$ cat config.mk
export PLATFORM = ihp-sg13g2
export DESIGN_NAME = note_scheduler
export DESIGN_NICKNAME = d
export VERILOG_FILES = /design/src/rtl/note_sched_pkg.sv /design/src/rtl/note_word_decode.sv /design/src/rtl/note_scheduler.sv
export SDC_FILE = /design/constraint.sdc
export NUM_CORES = 1
export LEC_CHECK = 0
export ABC_AREA = 1
export BUFFER_PORTS_ARGS = -buffer_cell sg13g2_buf_2
export CAP_MARGIN = 20
export CORE_MARGIN = 20
export CORE_UTILIZATION = 45
export DETAILED_ROUTE_END_ITERATION = 7
export PLACE_DENSITY = 0.76
export SETUP_SLACK_MARGIN = 0.2
export SYNTH_ARGS = -nofsm -noshare
export SYNTH_HDL_FRONTEND = slang
export SYNTH_SLANG_ARGS = --single-unit
$ cat constraint.sdc
create_clock -name clk -period 2.9 [get_ports clk]
set_input_delay 0.87 -clock clk [delete_from_list [all_inputs] [get_ports clk]]
set_output_delay 0.87 -clock clk [all_outputs]
set_load 0.02 [all_outputs]
$ cat src/rtl/note_sched_pkg.sv
// Shared types and song-word layout for the note scheduler.
package note_sched_pkg;

  typedef enum logic [2:0] {
    S_IDLE,
    S_FETCH,
    S_WAIT,
    S_ISSUE,
    S_PLAY,
    S_DONE
  } state_t;

  // Song word: [15] EOS, [14:9] note, [8:3] duration, [2:0] amplitude
  localparam int unsigned EOS_BIT  = 15;
  localparam int unsigned NOTE_LSB = 9;
  localparam int unsigned DUR_LSB  = 3;
  localparam int unsigned AMP_LSB  = 0;

  localparam int unsigned NOTE_W = 6;
  localparam int unsigned DUR_W  = 6;
  localparam int unsigned AMP_W  = 3;
  localparam int unsigned ENV_W  = 6;

endpackage

$ cat src/rtl/note_word_decode.sv
// Combinational song-word decode: field split, EOS/zero-duration flags and
// attack/decay clamping so that attack + decay never exceeds the duration.
module note_word_decode
  import note_sched_pkg::*;
(
  input  logic [15:0]       word,
  input  logic [ENV_W-1:0]  attack_in,
  input  logic [ENV_W-1:0]  decay_in,
  output logic              eos,
  output logic              dur_zero,
  output logic [NOTE_W-1:0] note,
  output logic [DUR_W-1:0]  duration,
  output logic [AMP_W-1:0]  amplitude,
  output logic [ENV_W-1:0]  attack,
  output logic [ENV_W-1:0]  decay
);

  logic [6:0] dur7;
  logic [6:0] att7;
  logic [6:0] rem7;
  logic [6:0] dec7;

  always_comb begin
    eos       = word[EOS_BIT];
    note      = word[NOTE_LSB +: NOTE_W];
    duration  = word[DUR_LSB +: DUR_W];
    amplitude = word[AMP_LSB +: AMP_W];
    dur_zero  = (duration == '0);

    // 7-bit sums keep the remainder arithmetic free of wrap-around
    dur7 = {1'b0, duration};
    att7 = ({1'b0, attack_in} < dur7) ? {1'b0, attack_in} : dur7;
    rem7 = dur7 - att7;
    dec7 = ({1'b0, decay_in} < rem7) ? {1'b0, decay_in} : rem7;

    attack = ENV_W'(att7);
    decay  = ENV_W'(dec7);
  end

endmodule

$ cat src/rtl/note_scheduler.sv
// Song ROM walker: decodes note words, pulses new_note and counts beats to
// advance on note end. Define NOTE_SCHED_LOOP_EN to loop the song on EOS.
module note_scheduler
  import note_sched_pkg::*;
#(
  parameter int unsigned ADDR_W = 7
) (
  input  logic              clk,
  input  logic              reset,
  input  logic              play,
  input  logic              beat,
  input  logic [ENV_W-1:0]  attack_in,
  input  logic [ENV_W-1:0]  decay_in,
  input  logic [15:0]       rom_data,
  output logic [ADDR_W-1:0] rom_addr,
  output logic              new_note,
  output logic [NOTE_W-1:0] note,
  output logic [DUR_W-1:0]  duration,
  output logic [AMP_W-1:0]  amplitude,
  output logic [ENV_W-1:0]  attack,
  output logic [ENV_W-1:0]  decay,
  output logic              song_done
);

  state_t state, state_nx;

  logic [DUR_W-1:0]  cnt, cnt_nx, cnt_inc;
  logic [ADDR_W-1:0] addr_nx, addr_inc;
  logic              last_addr;

  logic              new_note_nx, song_done_nx;
  logic [NOTE_W-1:0] note_nx;
  logic [DUR_W-1:0]  duration_nx;
  logic [AMP_W-1:0]  amplitude_nx;
  logic [ENV_W-1:0]  attack_nx, decay_nx;

  logic              d_eos, d_dur_zero;
  logic [NOTE_W-1:0] d_note;
  logic [DUR_W-1:0]  d_duration;
  logic [AMP_W-1:0]  d_amplitude;
  logic [ENV_W-1:0]  d_attack, d_decay;

  note_word_decode u_decode (
    .word      (rom_data),
    .attack_in (attack_in),
    .decay_in  (decay_in),
    .eos       (d_eos),
    .dur_zero  (d_dur_zero),
    .note      (d_note),
    .duration  (d_duration),
    .amplitude (d_amplitude),
    .attack    (d_attack),
    .decay     (d_decay)
  );

  assign cnt_inc   = cnt + DUR_W'(1);
  assign addr_inc  = rom_addr + ADDR_W'(1);
  assign last_addr = &rom_addr;

  always_comb begin
    state_nx     = state;
    addr_nx      = rom_addr;
    cnt_nx       = cnt;
    new_note_nx  = 1'b0;
    note_nx      = note;
    duration_nx  = duration;
    amplitude_nx = amplitude;
    attack_nx    = attack;
    decay_nx     = decay;
    song_done_nx = song_done;

    case (state)
      S_IDLE: begin
        addr_nx      = '0;
        cnt_nx       = '0;
        note_nx      = '0;
        duration_nx  = '0;
        amplitude_nx = '0;
        attack_nx    = '0;
        decay_nx     = '0;
        song_done_nx = 1'b0;
        if (play) state_nx = S_FETCH;
      end

      S_FETCH: begin
        // ends the looping-mode song_done pulse; never set here otherwise
        song_done_nx = 1'b0;
        state_nx     = S_WAIT;
      end

      S_WAIT: begin
        if (d_eos) begin
          song_done_nx = 1'b1;
`ifdef NOTE_SCHED_LOOP_EN
          addr_nx  = '0;
          state_nx = S_FETCH;
`else
          state_nx = S_DONE;
`endif
        end else if (d_dur_zero) begin
          if (last_addr) begin
            song_done_nx = 1'b1;
            state_nx     = S_DONE;
          end else begin
            addr_nx  = addr_inc;
            state_nx = S_FETCH;
          end
        end else begin
          note_nx      = d_note;
          duration_nx  = d_duration;
          amplitude_nx = d_amplitude;
          attack_nx    = d_attack;
          decay_nx     = d_decay;
          new_note_nx  = 1'b1;
          state_nx     = S_ISSUE;
        end
      end

      S_ISSUE: begin
        cnt_nx   = '0;
        state_nx = S_PLAY;
      end

      S_PLAY: begin
        if (play && beat) begin
          cnt_nx = cnt_inc;
          if (cnt_inc == duration) begin
            if (last_addr) begin
              song_done_nx = 1'b1;
              state_nx     = S_DONE;
            end else begin
              addr_nx  = addr_inc;
              state_nx = S_FETCH;
            end
          end
        end
      end

      S_DONE: begin
        if (!play) state_nx = S_IDLE;
      end

      default: state_nx = S_IDLE;
    endcase
  end

  always_ff @(posedge clk or posedge reset) begin
    if (reset) begin
      state     <= S_IDLE;
      rom_addr  <= '0;
      cnt       <= '0;
      new_note  <= 1'b0;
      note      <= '0;
      duration  <= '0;
      amplitude <= '0;
      attack    <= '0;
      decay     <= '0;
      song_done <= 1'b0;
    end else begin
      state     <= state_nx;
      rom_addr  <= addr_nx;
      cnt       <= cnt_nx;
      new_note  <= new_note_nx;
      note      <= note_nx;
      duration  <= duration_nx;
      amplitude <= amplitude_nx;
      attack    <= attack_nx;
      decay     <= decay_nx;
      song_done <= song_done_nx;
    end
  end

endmodule
Yosys cells after proc, flatten, opt, wreduce, memory -nomap -nowiden --
Index checks and enable logic that the tools add are counted.
Storage, ports and cells: memories 0, flip-flop bits (word level) 45, memory bits (read-only) 0, output and inout bits 36, RAM bits 0, word-level logic and storage cells 86, bits in latches 0
Operators by class: bitwise logic cells 0, $lt $le $gt $ge 2, shift operators 0, equality and inequality tests 14, multipliers 0, multiplexer cells 42, reductions and logical operators 15, div/mod/pow operators 0, add/sub/neg operators 3
Operator list (number):
- $mux W6 | 11
- $pmux W6 S2 | 5
- $mux W7 | 5
- $mux W3 | 9
- $pmux W7 S3 | 1
- $pmux W3 S6 | 1
- $ne A2 B2 Y1 const B | 7
- $mux W1 | 8
- $reduce_and A4 Y1 | 2
- $add A7 B1 Y7 const B | 1
- $lt A6 B7 Y1 | 1
- $reduce_and A7 Y1 | 1
- $sub A6 B6 Y7 | 1
- $add A6 B1 Y6 const B | 1
- $eq A3 B2 Y1 const B | 2
- $eq A3 B3 Y1 const B | 2
- $eq A6 B6 Y1 | 1
- $logic_not A6 Y1 | 1
- $lt A6 B6 Y1 | 1
- $pmux W3 S2 | 1
- $reduce_bool A3 Y1 | 2
- $reduce_and A5 Y1 | 1
- $reduce_bool A2 Y1 | 2
- $reduce_or A2 Y1 | 2
- 7 further kinds | 7

Longest topological paths before layout --
Gate-level depths: netlist (run 1).
word-level depth 8, mapped depth 22, depth with buffers taken out 22

Modules after synthesis --
From an unflattened synthesis (run 1), not the netlist that was laid out.
Unflattened totals: cells, all modules 420, area total of the unflattened synthesis 5230.8 µm²
By module, submodules not included:
- note_scheduler | times used 1, cells an instance 286, area each 4158.5 µm², seq. area each 2204.5 µm²
- note_word_decode | times used 1, cells an instance 134, area each 1072.3 µm², seq. area each 0.0 µm²

Worst setup path after synthesis (run 1) --
Ideal clock, no wire load.
kind input to register, start point input port attack_in[3], end point register decay[0], setup slack 718 ps, data arrival time 2062 ps, cell stages on the path 21, library setup time 120 ps, path through inv_2 -> nor2_1 -> a21oi_1 -> nand2_2 -> nand2_2 -> nand2_2 -> nand2_2 -> buf_8 -> o21ai_1 -> inv_1 -> nand3_1 -> nand2_1 -> nand2_1 -> nand2_1 -> nand2_1 -> nand2_1 -> nand3_1 -> nand2_2 -> nand2_1 -> nand3_1 -> nand2_1
On the way: longest elaborated chain between the ends 8
Ends and longest elaborated chain:
- start, declared | line note_scheduler.sv:12 | input logic [ENV_W-1:0] attack_in,
- $lt A6 B6 Y1 | line note_word_decode.sv:32 | att7 = ({1'b0, attack_in} < dur7) ? {1'b0, attack_in} : dur7;
- $mux W6 (*) | line note_word_decode.sv:32
- $sub A6 B6 Y7 (*) | line note_word_decode.sv:33 | rem7 = dur7 - att7;
- $lt A6 B7 Y1 | line note_word_decode.sv:34 | dec7 = ({1'b0, decay_in} < rem7) ? {1'b0, decay_in} : rem7;
- $mux W6 (*) | line note_word_decode.sv:34
- $mux W6 (*) | line note_scheduler.sv:100 | end else if (d_dur_zero) begin
- $mux W6 (*) | line note_scheduler.sv:92 | if (d_eos) begin
- $pmux W6 S2 (*) | line note_scheduler.sv:72 | case (state)
- end signal, assigned | line note_scheduler.sv:168 | decay <= decay_nx;
- end, declared | line note_scheduler.sv:21 | output logic [ENV_W-1:0] decay,
Mark *: on every way between the ends. The rest lies on a longest branch, timed or not. The select of a mux whose other input is x is not followed. A chain may end at the register's enable or synchronous reset.

Final worst setup path (run 1) --
start point input port rom_data[5], end point register decay[0]
On the way: longest elaborated chain between the ends 8, elaborated cells between the ends (all ways) 11
Ends and longest elaborated chain:
- start, declared | line note_scheduler.sv:14 | input logic [15:0] rom_data,
- $lt A6 B6 Y1 | line note_word_decode.sv:32
- $mux W6 | line note_word_decode.sv:32
- $sub A6 B6 Y7 | line note_word_decode.sv:33
- $lt A6 B7 Y1 | line note_word_decode.sv:34
- $mux W6 | line note_word_decode.sv:34
- $mux W6 | line note_scheduler.sv:100
- $mux W6 | line note_scheduler.sv:92
- $pmux W6 S2 | line note_scheduler.sv:72
Several ways; a longest one is shown, not always the timed one. The select of a mux whose other input is x is not followed.

==> results of run 1 <==
routing by layer:
metal | vias up | global-route usage
Metal2 | 1081 | 0.180
Metal5 | - | 0
Metal4 | 0 | 0
Metal3 | 41 | 0.105
Metal1 | 1325 | -
power groups by stage:
stage	clock network (mW)	logic, mW	registers (mW)
detailed placement	0	0.612	1.13
CTS	0.255	0.614	1.12
floorplan	0	0.335	1.19
global route	0.275	0.679	1.14
global placement	0	0.597	1.13
finish	0.250	0.609	1.12
worst max-delay path, stage by stage:
cell and delay, ns:
buf_2 0.09, inv_4 0.04, nor2_2 0.03, nor2_1 0.07, nand2_2 0.06, nand2_2 0.04, nand2_2 0.05, nand2_2 0.03
nand2_2 0.09, buf_2 0.14, nand3_1 0.05, nand2_2 0.08, nand2_1 0.06, nand2_2 0.07, nand2_1 0.05, nand2_2 0.06
nand2_1 0.05, nand2_1 0.06, nand2_1 0.04, nand3_1 0.20, nand2_2 0.10, nand2_1 0.06, nand3_1 0.04, nand2_1 0.05
placed cells by master, fill, tap and decap left out:
master / n
buf_4: 9
nor4_1: 1
xor2_1: 2
nand2_2: 11
and3_1: 2
nor3_1: 6
dfrbpq_1: 45
nor2_1: 22
inv_2: 4
nand4_1: 6
and2_1: 1
nor2b_1: 1
nor2_2: 4
nand2_1: 61
nand3_1: 39
xnor2_1: 6
buf_2: 68
o21ai_1: 38
buf_1: 13
a21oi_1: 19
inv_1: 62
nand2b_1: 4
a21o_1: 6
inv_4: 3
a22oi_1: 2
registers in the layout, summed over array words and instances (netlist names), 3 cells and up:
| register | flops |
|---|---|
| amplitude | 3 |
| attack | 6 |
| cnt | 6 |
| decay | 6 |
| duration | 6 |
| note | 6 |
| rom_addr | 7 |
| state | 3 |
worst min-delay path by stage:
stage | start | end | slack (ns)
final | note[5] | note[5] | 0.29
after global routing | note[2] | note[2] | 0.31
after CTS | note[1] | note[1] | 0.30
after detailed placement | note[1] | note[1] | 0.28
after global placement | amplitude[2] | amplitude[2] | 0.28
after floorplan | cnt[4] | cnt[4] | 0.29
stage by stage:
step / worst slack [ns] / power (mW) / cells
detailed placement: 0.311 / 1.75 / 423
global route: 0.363 / 2.09 / 435
global placement: 0.396 / 1.73 / 423
CTS: 0.575 / 1.99 / 435
floorplan: 0.718 / 1.53 / 349
finish: 0.526 / 1.98 / 435
cell type report:
class | instances | share of cell area
clock buffer | 9 | 0.0237
clock inverter | 3 | 0.00297
inverter | 66 | 0.0695
multi-input combinational | 231 | 0.374
sequential | 45 | 0.400
timing repair buffer | 81 | 0.129
cell usage after synthesis:
| cell | instances | area, um^2 |
|---|---|---|
| a21o_1 | 6 | 76.2 |
| a21oi_1 | 19 | 172 |
| a22oi_1 | 2 | 21.7 |
| and2_1 | 1 | 9.07 |
| and3_1 | 2 | 25.4 |
| buf_1 | 6 | 43.5 |
| buf_8 | 1 | 23.6 |
| dfrbpq_1 | 45 | 2200 |
| inv_1 | 59 | 321 |
| inv_2 | 4 | 29.0 |
| inv_4 | 3 | 32.7 |
| nand2_1 | 61 | 443 |
| nand2_2 | 11 | 120 |
| nand2b_1 | 4 | 36.3 |
| nand3_1 | 39 | 354 |
| nand4_1 | 6 | 65.3 |
| nor2_1 | 22 | 160 |
| nor2_2 | 4 | 43.5 |
| nor2b_1 | 1 | 9.07 |
| nor3_1 | 6 | 54.4 |
| nor4_1 | 1 | 10.9 |
| o21ai_1 | 38 | 345 |
| xnor2_1 | 6 | 87.1 |
| xor2_1 | 2 | 29.0 |
kinds of logic (layout without fill, tap and decap cells):
group | Yosys count | count (layout) | share of synthesized area
xor gates and xnor gates | 8 | 8 | 0.0246
DFF | 45 | 45 | 0.467
buffers and inverters | 73 | 159 | 0.0954
and+or+nand+nor | 158 | 158 | 0.282
AOI/OAI and AO/OA | 65 | 65 | 0.130
==> out/metrics.yaml, run 1 <==
status: "complete, no violations"
ys_seq_area_frac: 0.467
crit_path_end_kind: "flip-flop"
ys_types: 24
route.metal3.wl_mm: 4.29
drt_iter0_markers: 136
yosysWarnings: 1
syn_nets: 381
r2r_slack_ns: 1.03
placed_area_mm2: 0.00536
die_w_um: 142
drv_fanout: 0
syn_area_mm2: 0.00472
whs_path_depth: 2
cp-endpoint: "decay[0]"
total_leakage_power_nw: 299
ant_nets: 0
power.share.clock: 0.126
post-route-period-util: 0.819
fmax_mhz: 421
critPathRequiredTime_ns: 3.01
relSlewSlack: 0.861
stdcell_area_mm2: 0.00551
wl_per_cell_um: 22.9
fill_cells: 610
switching_power_mw: 0.598
slew_violations: 0
cellInternalPower_mw: 1.38
area_growth_pct: 16.8
reg2reg_depth: 15
gp_congestion: 0.527
timing_worst_setup_path_type: "primary input to flip-flop"
drc: 0
dpl.hpwl_mm: 8.17
antenna_found_initial: 0
wl_metal2_mm: 5.47
boundaryPins: 68
multi_input_area_mm2: 0.00206
crit_start: "rom_data[5]"
hp-class: "flip-flop to flip-flop"
path_max_fanout: 7
port-buffer-count: 67
routed_wl_mm: 9.97
power_density_mw_per_mm2: 360
grt_pass1_wl_mm: 15.5
cts_sinks: 45
syn_inst: 349
taps: 0
viasPerCell: 5.63
grt_max_degree: 9
ys_ff_latch: 45
post-route-min-period_ns: 2.37
switching_share: 0.301
vdd_drop_max_uv: 4730
cts_tree: "built"
wl_metal4_um: 205
finalSetupViolCount: 0
worst_r2r_startpoint: "cnt[0]"
vias: 2447
cts.path.max_buffers: 2
syn_area_per_cell_um2: 13.5
dr.max_layer_used: "Metal4"
cts_resized: 0
hold_ws_ns: 0.294
grt_overflow_total: 0
std_cell_rows: 26
worst_pin_slew_ns: 0.349
rsz0062_at_grt: "false"
die_y_um: 142
power_frac_comb: 0.307
final_core_util: 0.551
clkTransAtPathRegs_ns: 0.04
regArea_mm2: 0.00220
grtUsageTotal: 0.0691
cts-htree-levels: 3
first_global_vias: 2441
dieArea_mm2: 0.0203
hold_viol: 0
diodes: 0
setup_tns_ns: 0
p_seq_frac: 0.567
start_util: 0.472
dr.pass1.iters: 4
numCtsBuffers: 9
drive_above_1_share: 0.228
finalClockSkew_ns: 0.00478
core_area_mm2: 0.0100
start_kind: "primary input"
root_buffer: "buf_4"
critical_path_arrival_ns: 2.49
reg2reg_to: "rom_addr[5]"
clk-insertion-delay-late_ns: 0.23
nNetsFinal: 466
cts_hold_buf: 0
drv_cap: 0
cts_setup_buffers: 0
(Power assumes the default switching activity.)
==> run 2, diff against run 1 <==
PLACE_DENSITY = 0.79   (was 0.76)
clock period = 2.15 ns   (was 2.9 ns; I/O delays follow)
==> run 2 against run 1 <==
  * Sequential share of layout area down 2.9 points
  * Highest routed layer unchanged
  * Critical path depth is the same
  * Worst setup slack worse by 0.35 ns
  * Critical path type unchanged
==> out/metrics.yaml, run 2 (synthesized netlist as in run 1, its figures left out) <==
port-buffer-count: 67  # unchanged
power_density_mw_per_mm2: 461  # +28%
die_w_um: 142  # unchanged
std_cell_rows: 26  # unchanged
taps: 0  # unchanged
critPathRequiredTime_ns: 2.26  # -0.75 ns
nNetsFinal: 490  # +5.2%
gp_congestion: 0.529  # +0.44%
root_buffer: "buf_4"
cts-htree-levels: 3  # unchanged
drc: 0  # unchanged
power_mw: 2.74  # +38%
rsz0062_at_grt: "true"
cts.path.max_buffers: 2  # unchanged
critical_path_arrival_ns: 2.09  # -0.40 ns
path_cells: "buf_16 > inv_8 > nand2_2 > nand2_2 > nand2_2 > nand2_2 > nand2_2 > nand2_2 > nand2_2 > nand3_1 > nand2_2 > nand2_1 > nand2_2 > nand2_1 > nand2_1 > nand2_1 > nand2_1 > nand2_1 > nand3_1 > buf_4 > buf_1 > nand3_1 > nand3_1 > nand2_1"
r2r_slack_ns: 0.35  # -0.68 ns
whs_path_depth: 2  # unchanged
finalSetupViolCount: 0  # unchanged
dieArea_mm2: 0.0203  # unchanged
die_y_um: 142  # unchanged
boundaryPins: 68  # unchanged
clk-insertion-delay-late_ns: 0.23  # about the same
cp_slowest_cell: "nand2_2"
cpPeakStageDelay_ns: 0.11  # -0.09 ns
fill_cells: 529  # -13%
critical_path_depth: 24  # unchanged
largest_register_ffs: 7  # unchanged
area_growth_pct: 26.0
fmax_mhz: 506
relSlewSlack: 0.866  # +0.00504
slew_violations: 0  # unchanged
start_util: 0.472  # unchanged
worst_pin_slew_ns: 0.336  # -0.0127 ns
routed_wl_mm: 10.4  # +4.0%
cts_tree: "built"
drt_iter0_markers: 140  # +2.9%
start_kind: "primary input"
grt_overflow_total: 0  # unchanged
diodes: 0  # unchanged
final_common_cell: "buf_2"
total_leakage_power_nw: 291  # -2.8%
crit_path_end_kind: "flip-flop"
post-route-period-util: 0.919
clkTransAtPathRegs_ns: 0.04  # about the same
path_max_fanout: 7  # unchanged
fin_ws_ns: 0.175  # -0.351 ns
vdd_drop_max_uv: 3960  # -16%
cts_sinks: 45  # unchanged
crit_family: "simple AND/OR/NAND/NOR gates"
dpl.hpwl_mm: 8.13  # -0.55%
drv_fanout: 0  # unchanged
reg2reg_depth: 15  # unchanged
hold_ws_ns: 0.298  # +0.00339 ns
viasPerCell: 5.78  # +2.8%
drv_cap: 0  # unchanged
dr.pass1.iters: 4  # unchanged
grtUsageTotal: 0.0691  # unchanged
ant_nets: 0  # unchanged
dpl_worst_slack_ns: -0.0709  # -0.382 ns
post-route-min-period_ns: 1.98
grt_pass1_wl_mm: 15.5  # about the same
status: "complete, no violations"
wl_per_cell_um: 22.6  # -1.5%
cpMostUsedCell: "nand2_2"
timing_worst_setup_path_type: "primary input to flip-flop"
hp-class: "flip-flop to flip-flop"
finalClockSkew_ns: 0.00687  # +0.00209 ns
vias: 2655  # +8.5%
hold_viol: 0  # unchanged
top_register: "rom_addr"
grt_max_degree: 9  # unchanged
setup_tns_ns: 0  # unchanged
core_area_mm2: 0.0100  # unchanged
drive_above_1_share: 0.248  # +0.0208
final_cell_mix: "buf_2 (62), inv_1 (61), nand2_1 (56)"
numCtsBuffers: 9  # unchanged
final_core_util: 0.594  # +0.0434
first_global_vias: 2488  # +1.9%
path_buf_inv: 4  # +1
antenna_found_initial: 0  # unchanged
run 2: cell types whose count changed in the layout (fill, tap and decap cells not counted), moves of 2 or more:
cell / before / now
buf_1: 13 / 34
buf_16: 0 / 3
inv_4: 3 / 0
nor2_1: 22 / 18
a21oi_1: 19 / 17
nor2_2: 4 / 8
buf_2: 68 / 62
nand2_2: 11 / 16
inv_8: 0 / 3
nand2_1: 61 / 56
buf_8: 0 / 5
a21oi_2: 0 / 2
run 2: worst paths after layout:
check | end | start
hold / removal | note[4] | note[4]
min in group asynchronous | decay[4] | reset
setup reg to reg | rom_addr[5] | cnt[0]
setup / recovery | decay[3] | rom_data[4]
max in group asynchronous | rom_addr[4] | reset
hold reg to reg | note[4] | note[4]
run 2: routing by layer:
| layer | up-vias | global-route usage | wire (um) |
|---|---|---|---|
| Metal3 | 75 | 0.105 | 4310 |
| Metal5 | - | 0 | 0 |
| Metal4 | 0 | 0 | 357 |
| Metal2 | 1206 | 0.181 | 5700 |
| Metal1 | 1374 | - | - |
run 2: timing repair:
action,CTS,global route
endpoints found under the setup margin,4,5
setup buffers,2,11
endpoints found under the hold margin,0,0
hold buffers,0,0
pin swaps,0,6
resized for setup,1,29
run 2: layout make-up:
type | instances | area [um^2] | share of cell area
inverters | 66 | 406 | 0.0684
repair buffers | 105 | 1080 | 0.181
clock inverters | 3 | 16.3 | 0.00275
clock buffers | 9 | 131 | 0.0220
flip-flops and latches | 45 | 2200 | 0.371
multi-input cells | 231 | 2100 | 0.354
run 2: power by group:
group          total, mW  internal, mW  switching, mW
clock network      0.339         0.158          0.181
registers           1.51          1.43         0.0797
logic              0.890         0.324          0.566
total               2.74          1.91          0.827
run 2: worst register-to-register path, stage by stage (launching register included):
cell	delay [ns]
dfrbpq_1	0.23
nand2_1	0.10
nor2_1	0.17
nand3_1	0.18
nand2_1	0.09
xnor2_1	0.10
nand4_1	0.14
o21ai_1	0.15
nand2_1	0.13
inv_2	0.06
nand2_1	0.05
inv_1	0.04
nand2_1	0.06
inv_2	0.04
nand2_1	0.06
a21oi_1	0.07
run 2: per-stage QoR:
stage / cell area, um^2 / cells
finish: 5940 / 459
floorplan: 4720 / 349
detailed placement: 5440 / 434
global route: 5940 / 459
global placement: 5440 / 434
CTS: 5610 / 448
==> run 3, diff against run 2 <==
CELL_PAD_IN_SITES_DETAIL_PLACEMENT = 1   (was unset)
CELL_PAD_IN_SITES_GLOBAL_PLACEMENT = 1   (was unset)
CORE_UTILIZATION = 37   (was 45)
MAX_ROUTING_LAYER = Metal4   (was unset)
PLACE_DENSITY = 0.84   (was 0.79)
clock period = 1.8 ns   (was 2.15 ns; I/O delays follow)
==> run 3 against run 2 <==
  * The run now ends with setup timing unresolved
  * Clock power rose by 24%
  * Combinational power rose by 45%
  * Critical path type unchanged
  * Count of clock-buffer cells in the layout did not move
  * First-iteration DRC count fell by 17%
  * Flip-flop and latch count did not move
  * Sequential power rose by 20%
  * Critical path depth fell by 2
  * Via count rose by 9.7%
  * Largest power group unchanged
  * Critical endpoint is now decay[2]
==> out/metrics.yaml, run 3 (synthesized netlist as in run 1, its figures left out) <==
final_cell_mix: "buf_1 (90), buf_2 (73), inv_1 (61)"
std_cell_rows: 29  # +12%
power.share.clock: 0.120  # -0.004
hold_viol: 0  # unchanged
placed_area_mm2: 0.00589  # +8.2%
switching_share: 0.316  # +0.0144
drt_iter0_markers: 116  # -17%
numCtsBuffers: 9  # unchanged
hold_ws_ns: 0.296  # -0.00122 ns
cpMostUsedCell: "nand2_2"
nNetsFinal: 556  # +13%
ant_nets: 0  # unchanged
power_density_mw_per_mm2: 542  # +17%
hp-class: "flip-flop to flip-flop"
cts_hold_buf: 0  # unchanged
crit_start: "rom_data[3]"
root_buffer: "buf_4"
fill_cells: 928  # +75%
drive_above_1_share: 0.290  # +0.0412
cpPeakStageDelay_ns: 0.21  # +0.10 ns
critPathRequiredTime_ns: 1.92  # -0.34 ns
relSlewSlack: 0.844  # -0.0226
first_global_vias: 2959  # +19%
worst_pin_slew_ns: 0.392  # +0.0566 ns
grt_pass1_wl_mm: 19.3  # +25%
finalSetupViolCount: 5  # +5
boundaryPins: 68  # unchanged
cellInternalPower_mw: 2.41  # +26%
regArea_mm2: 0.00221  # +0.16%
p_seq_frac: 0.514  # -0.038
fmax_mhz: 519
drc: 0  # unchanged
grtUsageTotal: 0.101  # +0.0319
rsz0062_at_grt: "true"
taps: 0  # unchanged
cts.path.max_buffers: 2  # unchanged
area_growth_pct: 38.0
power_frac_comb: 0.366  # +0.041
crit_path_end_kind: "flip-flop"
cts_tree: "built"
post-route-min-period_ns: 1.93
start_kind: "primary input"
antenna_found_initial: 0  # unchanged
setup_tns_ns: -0.595  # -0.595 ns
total_leakage_power_nw: 335  # +15%
core_area_mm2: 0.0123  # +23%
finalClockSkew_ns: 0.00459  # -0.00228 ns
cts-htree-levels: 3  # unchanged
clk-insertion-delay-late_ns: 0.23  # about the same
viasPerCell: 5.55  # -4.1%
path_cells: "buf_8 > inv_8 > nor2_2 > nand2_2 > nand2_2 > nand2_2 > nand2_2 > nand2_2 > nand2_2 > buf_1 > nand4_1 > a21oi_1 > a21oi_2 > nand2_1 > nand2_1 > nand2_1 > nand3_1 > buf_2 > nand2_2 > nand2_1 > nand3_1 > nand2_1"
vdd_drop_max_uv: 5870  # +48%
fin_ws_ns: -0.127  # -0.302 ns
largest_register_ffs: 7  # unchanged
critical_path_arrival_ns: 2.05  # -0.04 ns
wl_per_cell_um: 24.8  # +10%
drv_fanout: 0  # unchanged
gp_congestion: 0.666  # +26%
stdcell_area_mm2: 0.00651  # +9.6%
dieArea_mm2: 0.0234  # +15%
timing_worst_setup_path_type: "primary input to flip-flop"
die_w_um: 153  # +7.4%
grt_max_degree: 9  # unchanged
drv_cap: 0  # unchanged
dpl.hpwl_mm: 9.72  # +20%
hp-start: "note[3]"
dr.pass1.iters: 4  # unchanged
multi_input_area_mm2: 0.00223  # +5.9%
switching_power_mw: 1.12  # +35%
start_util: 0.383  # -0.0885
vias: 2912  # +9.7%
slew_violations: 0  # unchanged
final_core_util: 0.529  # -0.0654
cp_slowest_cell: "nand4_1"
cts_sinks: 45  # unchanged
routed_wl_mm: 13.0  # +26%
die_y_um: 153  # +7.4%
violations: "setup timing"
port-buffer-count: 67  # unchanged
clkTransAtPathRegs_ns: 0.05  # about the same
worst_r2r_startpoint: "cnt[0]"
final_common_cell: "buf_1"
grt_overflow_total: 0  # unchanged
path_max_fanout: 6  # -1
post-route-period-util: 1.07
top_register: "rom_addr"
diodes: 0  # unchanged
status: "complete, but fails checks"
## run 3: layer usage
metal	track usage	vias up	routed length, um
Metal1	-	1507	-
Metal2	0.198	1341	7650
Metal3	0.104	64	5030
Metal4	0	0	358
Metal5	-	-	0
## run 3: layout make-up
type | instances | share of cell area
multi-input combinational | 231 | 0.343
sequential | 45 | 0.339
timing repair buffer | 171 | 0.233
inverter | 66 | 0.0624
clock buffer | 9 | 0.0201
clock inverter | 3 | 0.00251
## run 3: per-stage QoR
step	std cells	power [mW]	setup slack (ns)
detailed placement	486	2.95	-0.307
global route	525	3.73	-0.256
floorplan	349	2.46	-0.0253
CTS	510	3.41	-0.0376
finish	525	3.53	-0.127
global placement	486	2.89	-0.195
## run 3: worst max-delay path, delay by kind of cell
kind	cells	cell delay [ns]
and+or+nand+nor	16	1.01
AOI/OAI and AO/OA	2	0.21
buffers and inverters	4	0.29
## run 3: path summary, 6_finish.rpt
kind                               endpoint  slack [ns]  depth (start not counted)
max in group asynchronous          new_note        0.83                          3
min in group asynchronous         attack[2]        0.80                          3
worst max-delay path               decay[2]       -0.13                         22
worst min register to register      note[3]        0.30                          2
worst max register to register  rom_addr[4]        0.25                         14
worst min-delay path                note[3]        0.30                          2
## run 3: repair_timing
action                                  CTS  global route
resized for setup                        16            31
pin swaps                                 6            17
setup buffers                            12            15
endpoints found under the setup margin   15            24
cloned                                    0             0
## run 3: power groups by stage
stage | clock network (mW) | logic, mW | registers, mW
after floorplan | 0 | 0.545 | 1.92
final | 0.422 | 1.29 | 1.81
after detailed placement | 0 | 1.12 | 1.83
after CTS | 0.433 | 1.16 | 1.81
after global routing | 0.472 | 1.42 | 1.84
after global placement | 0 | 1.07 | 1.82
